[src/rtl/seq_addsub_if.sv]
// ==========================================================================
// seq_addsub_if : operand/result handshake bundle for seq_addsub
// Revision      : 1.0
// ==========================================================================
`default_nettype none

interface seq_addsub_if #(
  parameter int WIDTH = 32,
  parameter int IMM_W = 16
);
  logic             in_valid;
  logic             in_ready;
  logic [WIDTH-1:0] a;
  logic [WIDTH-1:0] b;
  logic [IMM_W-1:0] imm;
  logic             use_imm;
  logic             imm_sext;
  logic             sub;
  logic             out_valid;
  logic             out_ready;
  logic [WIDTH-1:0] result;
  logic             cout;
  logic             ovf;
  logic             zero;

  modport master (
    output in_valid, a, b, imm, use_imm, imm_sext, sub, out_ready,
    input  in_ready, out_valid, result, cout, ovf, zero
  );

  modport slave (
    input  in_valid, a, b, imm, use_imm, imm_sext, sub, out_ready,
    output in_ready, out_valid, result, cout, ovf, zero
  );
endinterface

`default_nettype wire

[src/rtl/seq_addsub.sv]
// ==========================================================================
// seq_addsub : multi-cycle adder/subtractor, CHUNK bits per clock via a registered carry
// Revision   : 1.0
// ==========================================================================
`default_nettype none

module seq_addsub #(
  parameter int WIDTH = 32,
  parameter int CHUNK = 8,
  parameter int IMM_W = 16
) (
  input  logic        clk,
  input  logic        rst_n,
  seq_addsub_if.slave bus
);

  localparam int N     = WIDTH / CHUNK;
  localparam int IDX_W = (N > 1) ? $clog2(N) : 1;
  localparam logic [IDX_W-1:0] LAST_IDX = IDX_W'(N - 1);

  typedef enum logic [1:0] {
    ST_IDLE = 2'd0,
    ST_RUN  = 2'd1,
    ST_DONE = 2'd2
  } state_t;

  state_t                  r_state;
  state_t                  w_state_next;

  logic [N-1:0][CHUNK-1:0] r_a;
  logic [N-1:0][CHUNK-1:0] r_bx;
  logic [N-1:0][CHUNK-1:0] r_result;
  logic [IDX_W-1:0]        r_idx;
  logic                    r_carry;
  logic                    r_cout;
  logic                    r_ovf;
  logic                    r_zero;

  logic [WIDTH-1:0]        w_imm_ext;
  logic [WIDTH-1:0]        w_bsel;
  logic [CHUNK:0]          w_chunk_sum;
  logic [N-1:0][CHUNK-1:0] w_result_next;
  logic                    w_ovf_next;
  logic                    w_zero_next;
  logic                    w_in_ready;
  logic                    w_out_valid;
  logic                    w_accept;
  logic                    w_step;
  logic                    w_finish;

  generate
    if (IMM_W == WIDTH) begin : g_imm_full
      assign w_imm_ext = bus.imm;
    end else begin : g_imm_ext
      assign w_imm_ext = {{(WIDTH-IMM_W){bus.imm_sext & bus.imm[IMM_W-1]}}, bus.imm};
    end
  endgenerate

  assign w_bsel = bus.use_imm ? w_imm_ext : bus.b;

  // One chunk per cycle; flags are taken from the result as it will be after this edge
  always_comb begin
    w_chunk_sum          = {1'b0, r_a[r_idx]} + {1'b0, r_bx[r_idx]} + {{CHUNK{1'b0}}, r_carry};
    w_result_next        = r_result;
    w_result_next[r_idx] = w_chunk_sum[CHUNK-1:0];
    w_ovf_next           = (r_a[N-1][CHUNK-1] == r_bx[N-1][CHUNK-1]) &&
                           (w_result_next[N-1][CHUNK-1] != r_a[N-1][CHUNK-1]);
    w_zero_next          = (w_result_next == '0);
  end

  always_ff @(posedge clk or negedge rst_n) begin
    if (!rst_n) begin
      r_state <= ST_IDLE;
    end else begin
      r_state <= w_state_next;
    end
  end

  always_comb begin
    w_state_next = r_state;
    w_in_ready   = 1'b0;
    w_out_valid  = 1'b0;
    w_accept     = 1'b0;
    w_step       = 1'b0;
    w_finish     = 1'b0;
    case (r_state)
      ST_IDLE: begin
        w_in_ready = 1'b1;
        if (bus.in_valid) begin
          w_accept     = 1'b1;
          w_state_next = ST_RUN;
        end
      end
      ST_RUN: begin
        w_step = 1'b1;
        if (r_idx == LAST_IDX) begin
          w_finish     = 1'b1;
          w_state_next = ST_DONE;
        end
      end
      ST_DONE: begin
        w_out_valid = 1'b1;
        if (bus.out_ready) begin
          w_state_next = ST_IDLE;
        end
      end
      default: w_state_next = ST_IDLE;
    endcase
  end

  // Subtraction is A + ~B' + 1, the +1 entering as the initial carry
  always_ff @(posedge clk or negedge rst_n) begin
    if (!rst_n) begin
      r_a      <= '0;
      r_bx     <= '0;
      r_result <= '0;
      r_idx    <= '0;
      r_carry  <= 1'b0;
      r_cout   <= 1'b0;
      r_ovf    <= 1'b0;
      r_zero   <= 1'b0;
    end else if (w_accept) begin
      r_a     <= bus.a;
      r_bx    <= bus.sub ? ~w_bsel : w_bsel;
      r_carry <= bus.sub;
      r_idx   <= '0;
    end else if (w_step) begin
      r_result <= w_result_next;
      r_carry  <= w_chunk_sum[CHUNK];
      if (w_finish) begin
        r_idx  <= '0;
        r_cout <= w_chunk_sum[CHUNK];
        r_ovf  <= w_ovf_next;
        r_zero <= w_zero_next;
      end else begin
        r_idx <= r_idx + 1'b1;
      end
    end
  end

  assign bus.in_ready  = w_in_ready;
  assign bus.out_valid = w_out_valid;
  assign bus.result    = r_result;
  assign bus.cout      = r_cout;
  assign bus.ovf       = r_ovf;
  assign bus.zero      = r_zero;

endmodule

`default_nettype wire

[src/flat_wrapper.sv]
// flat-port wrapper written by rule: the top's interface ports become plain ports
module seq_addsub_flat 
#(
  parameter int WIDTH = 32,
  parameter int CHUNK = 8,
  parameter int IMM_W = 16
)
  (clk, rst_n, bus_in_valid, bus_a, bus_b, bus_imm, bus_use_imm, bus_imm_sext, bus_sub, bus_out_ready, bus_in_ready, bus_out_valid, bus_result, bus_cout, bus_ovf, bus_zero);
  seq_addsub_if #(.WIDTH(WIDTH), .IMM_W(IMM_W)) bus_i ();
  input  logic clk;
  input  logic rst_n;
  input wire logic [$bits(bus_i.in_valid)-1:0] bus_in_valid;
  input wire logic [$bits(bus_i.a)-1:0] bus_a;
  input wire logic [$bits(bus_i.b)-1:0] bus_b;
  input wire logic [$bits(bus_i.imm)-1:0] bus_imm;
  input wire logic [$bits(bus_i.use_imm)-1:0] bus_use_imm;
  input wire logic [$bits(bus_i.imm_sext)-1:0] bus_imm_sext;
  input wire logic [$bits(bus_i.sub)-1:0] bus_sub;
  input wire logic [$bits(bus_i.out_ready)-1:0] bus_out_ready;
  output wire logic [$bits(bus_i.in_ready)-1:0] bus_in_ready;
  output wire logic [$bits(bus_i.out_valid)-1:0] bus_out_valid;
  output wire logic [$bits(bus_i.result)-1:0] bus_result;
  output wire logic [$bits(bus_i.cout)-1:0] bus_cout;
  output wire logic [$bits(bus_i.ovf)-1:0] bus_ovf;
  output wire logic [$bits(bus_i.zero)-1:0] bus_zero;
  assign bus_i.in_valid = bus_in_valid;
  assign bus_i.a = bus_a;
  assign bus_i.b = bus_b;
  assign bus_i.imm = bus_imm;
  assign bus_i.use_imm = bus_use_imm;
  assign bus_i.imm_sext = bus_imm_sext;
  assign bus_i.sub = bus_sub;
  assign bus_i.out_ready = bus_out_ready;
  assign bus_in_ready = bus_i.in_ready;
  assign bus_out_valid = bus_i.out_valid;
  assign bus_result = bus_i.result;
  assign bus_cout = bus_i.cout;
  assign bus_ovf = bus_i.ovf;
  assign bus_zero = bus_i.zero;
  seq_addsub #(.WIDTH(WIDTH), .CHUNK(CHUNK), .IMM_W(IMM_W)) u_core (.clk(clk), .rst_n(rst_n), .bus(bus_i));
endmodule
[config.mk]
export PLATFORM = asap7
export DESIGN_NAME = seq_addsub_flat
export DESIGN_NICKNAME = d
export VERILOG_FILES = /design/src/rtl/seq_addsub_if.sv /design/src/rtl/seq_addsub.sv /design/src/flat_wrapper.sv
export SDC_FILE = /design/constraint.sdc
export NUM_CORES = 1
export LEC_CHECK = 0
export BUFFER_PORTS_ARGS = -buffer_cell BUFx3_ASAP7_75t_R
export CAP_MARGIN = 20
export CORE_MARGIN = 1
export CORE_UTILIZATION = 55
export CORNER = WC
export CTS_BUF_LIST = BUFx4_ASAP7_75t_R BUFx8_ASAP7_75t_R BUFx16f_ASAP7_75t_R
export DETAILED_ROUTE_END_ITERATION = 16
export GPL_ROUTABILITY_DRIVEN = 0
export GPL_TIMING_DRIVEN = 0
export PLACE_DENSITY_LB_ADDON = 0.15
export SLEW_MARGIN = 20
export SYNTH_ARGS = -nofsm -noshare
export SYNTH_HDL_FRONTEND = slang
export SYNTH_SLANG_ARGS = --single-unit
[constraint.sdc]
# times in ps, capacitances in fF
create_clock -name clk -period 1790 [get_ports clk]
set_input_delay 358 -clock clk [delete_from_list [all_inputs] [get_ports clk]]
set_output_delay 358 -clock clk [all_outputs]
set_load 2 [all_outputs]
==> impl_results.rst <==
.. list-table::
   :header-rows: 1

   * - Metric
     - Value
   * - 1st-iter DRT viols
     - about 150
   * - Dpl hpwl
     - about 1700 µm
   * - Average vias per placed instance
     - 6.89
   * - Synth Flop Type
     - DFFASRHQNx1_ASAP7_75t_R
   * - Deepest level of the CTS H-tree
     - 3
   * - Post-route ant nets
     - 0
   * - Max stage delay on crit path
     - 159 ps
   * - Maximum fanout count along the critical path
     - 10
   * - Number of buffers on the longest clock path
     - 2
   * - Number of hold violations in the final report
     - 0
   * - Startpoint type of the worst setup path
     - register
   * - Transition time at the pin with the least slew margin
     - 241 ps
   * - GR Util All Layers
     - 11.6%
   * - Classification of the worst-slack hold path
     - reg2reg
   * - Vias in the first global route
     - 6756
   * - Synthesized area per cell
     - 0.134 µm²
   * - Final core utilization
     - between 60 and 70%
   * - Slew margin rel.
     - about a quarter
   * - Unrepaired setup endpoints after global routing
     - false
   * - Cell family with the largest share of critical-path delay
     - buffers and inverters
   * - Unique masters post-synth
     - 38
   * - Cells along the critical path
     - BUFx6f > BUFx2 > BUFx3 > BUFx2 > BUFx2 > NAND2x1 > OA211x2 > AO21x1 > FAx1 > INVx1 > FAx1 > AO21x1 > AO21x1 > AO32x1 > AND4x1 > AND5x1 > AO31x2
   * - Area growth from synthesis to layout
     - 21.2%
   * - Share of layout cells above drive strength 1
     - between 30% and 40%
   * - Count of unresolved DRC violations after routing
     - 0
   * - Maximum number of pins on one net before global-route repair
     - 48
   * - Area of the die
     - 231 µm²
   * - Starting density of the core
     - between 50% and 60%
   * - Highest-count cells in the layout ignoring fill and taps
     - AO21x1_ASAP7_75t_R (128), BUFx3_ASAP7_75t_R (125), INVx1_ASAP7_75t_R (104), DFFASRHQNx1_ASAP7_75t_R (104), TIEHIx1_ASAP7_75t_R (104)
   * - Final worst clock skew
     - between 8 and 9 ps
   * - Quantity of gates resized following cts
     - 0
   * - Highest attainable clock frequency
     - 969 MHz
   * - # setup viols final
     - 0
   * - Die width
     - 15.2 µm
   * - Crit path max-delay cell type
     - FAx1_ASAP7_75t_R
   * - Post-synthesis instance area
     - roughly 96 µm²
   * - Share of synthesized flip-flops with an asynchronous set or reset
     - 100%
   * - Post CTS Setup Buffer Count
     - 0
   * - Die height
     - ~15 µm
   * - Arrival time at the worst endpoint
     - 1105 ps
   * - Worst vdd ir
     - 1420 µV
   * - Time the worst path needs with I/O delays and setup
     - around 1000 ps
   * - Hold WS
     - roughly 100 ps
   * - Synthesis Warnings
     - 1
   * - Max-cap viol count
     - 0
   * - WS Path Type
     - reg2reg
   * - Leading cell type in the layout, fill and taps excluded
     - AO21x1_ASAP7_75t_R
   * - Clock latency of the later-clocked register in the worst-skew pair
     - between 100 and 150 ps
   * - Hold buffer count at cts
     - 0
   * - Cell count after synthesis
     - 717
   * - Post-Route WL
     - 2160 µm
   * - Count of inserted antenna diode cells
     - 0
   * - Endpoint required time on the critical path
     - 1864 ps
   * - Power per unit of standard cell area
     - about 3700 nW/µm²
   * - Average wire per standard cell
     - 2.05 µm
   * - IO Pins
     - 124
   * - Portion of the post-synthesis area used by sequential elements
     - 41.0%
   * - Critical Path Sink Type
     - register
   * - Standard cell area after detailed placement
     - around 110 µm²
   * - Final Slew Violations
     - 0
   * - Post-CTS clock slew at the launch and capture registers of the worst setup and hold paths
     - between 40 and 50 ps
   * - Routed via count
     - 7278
   * - TritonCTS clock tree
     - built
   * - Smallest setup slack after layout
     - around 760 ps
   * - Row count
     - 48
   * - PortBufs
     - 122
   * - Setup TNS after final layout
     - 0 ps
   * - Fin nets
     - around 1000
   * - TritonCTS buffer count
     - 9
   * - Num Clock Sinks
     - roughly 100
   * - Number of register bits inferred by synthesis
     - 104
   * - Total leakage power
     - around 1100 nW
   * - Ratio of final minimum period to clock period
     - 57.6%
   * - Detailed-routing iteration count for the pre-antenna-repair pass
     - 4
   * - Sum of buffers and inverters on the critical path
     - 6
   * - Status
     - completed
   * - Global-route wire length before repair
     - 3390 µm
   * - Aggregate global routing overflow
     - 0
   * - Core area
     - 171 µm²
   * - Dpl ws
     - a little under 800 ps
   * - Total non-filler cell area in the finished layout
     - approximately 120 µm²
   * - Clock root buffer master
     - BUFx4_ASAP7_75t_R
logic make-up (layout without fill, tap and decap cells):
group	after synthesis	count (layout)	share of synthesized area, %
AO/OA/AOI/OAI	252	252	28.0
XOR/XNOR	27	27	4.52
adder cells (fa/ha/maj)	7	7	1.11
buffers and inverters	148	288	8.59
flip-flops	104	104	41.0
other	1	104	0.0455
AND/OR/NAND/NOR	178	178	16.7
sequential cells by signal (all words and copies together) (netlist names):
| name | count |
|---|---|
| u_core.bus.ovf | 1 |
| u_core.r_a | 32 |
| u_core.r_idx | 2 |
| u_core.r_bx | 32 |
| u_core.bus.result | 32 |
| u_core.bus.zero | 1 |
| u_core.bus.cout | 1 |
| u_core.r_state | 2 |
| u_core.r_carry | 1 |
stage by stage:
stage	instances	power (mW)
2_1_floorplan	820	0.347
3_3_place_gp	1038	0.400
3_5_place_dp	1040	0.403
4_1_cts	1056	0.429
5_1_grt	1056	0.446
6_report	1056	0.432
worst paths after layout:
check / from / depth (start not counted) / endpoint / slack (ps)
worst max-delay path: u_core.r_idx[0] / 17 / u_core.bus.zero / 759
worst min-delay path: u_core.r_a[24] / 2 / u_core.r_a[24] / 102
min in group asynchronous: rst_n / 1 / u_core.bus.result[31] / 240
max in group asynchronous: rst_n / 2 / u_core.r_bx[9] / 1456
worst max register to register: u_core.r_idx[0] / 17 / u_core.bus.zero / 759
worst min register to register: u_core.r_a[24] / 2 / u_core.r_a[24] / 102
Yosys cell counts (5+ instances only):
| cell | count | area [µm²] |
|---|---|---|
| DFFASRHQNx1_ASAP7_75t_R | 104 | 39.4 |
| AND3x1_ASAP7_75t_R | 8 | 0.700 |
| OA21x2_ASAP7_75t_R | 51 | 5.21 |
| NAND2x1_ASAP7_75t_R | 40 | 3.50 |
| AND4x1_ASAP7_75t_R | 7 | 0.714 |
| OA211x2_ASAP7_75t_R | 23 | 2.68 |
| INVx1_ASAP7_75t_R | 104 | 4.55 |
| AND2x2_ASAP7_75t_R | 30 | 2.62 |
| NOR2x1_ASAP7_75t_R | 61 | 5.34 |
| AOI211x1_ASAP7_75t_R | 20 | 3.50 |
| BUFx2_ASAP7_75t_R | 36 | 2.62 |
| OR2x2_ASAP7_75t_R | 19 | 1.66 |
| AO21x1_ASAP7_75t_R | 128 | 11.2 |
| MAJx2_ASAP7_75t_R | 5 | 0.656 |
| XNOR2x2_ASAP7_75t_R | 25 | 4.01 |
| OAI21x1_ASAP7_75t_R | 11 | 1.28 |
per-layer routing:
metal	GRT usage (%)	wire, µm
M6	0	0
M4	3.23	280
M5	3.72	75
M3	22.4	1020
M2	27.9	784
M7	0	0
power by group:
part | switching [mW] | internal (mW)
clock | 0.0180 | 0.00890
combinational | 0.149 | 0.140
sequential | 0.0200 | 0.0948
total | 0.187 | 0.243
layout make-up:
class / instances / area (µm²)
Inverter: 105 / 4.61
Tap cell: 96 / 2.80
Fill cell: 971 / 54.4
Clock inverter: 6 / 0.423
Multi-Input combinational cell: 464 / 48.3
Timing Repair Buffer: 124 / 11.6
Sequential cell: 104 / 39.4
Buffer: 43 / 3.65
Clock buffer: 10 / 1.02
Tie cell: 104 / 4.55
tightest hold or removal path, delay by kind of cell, from the launching register on:
family          cells  cell delay, ps
compound gates      1              32
buf+inv             1              15
flops               1              84
Power figures use the tool's default switching activity.
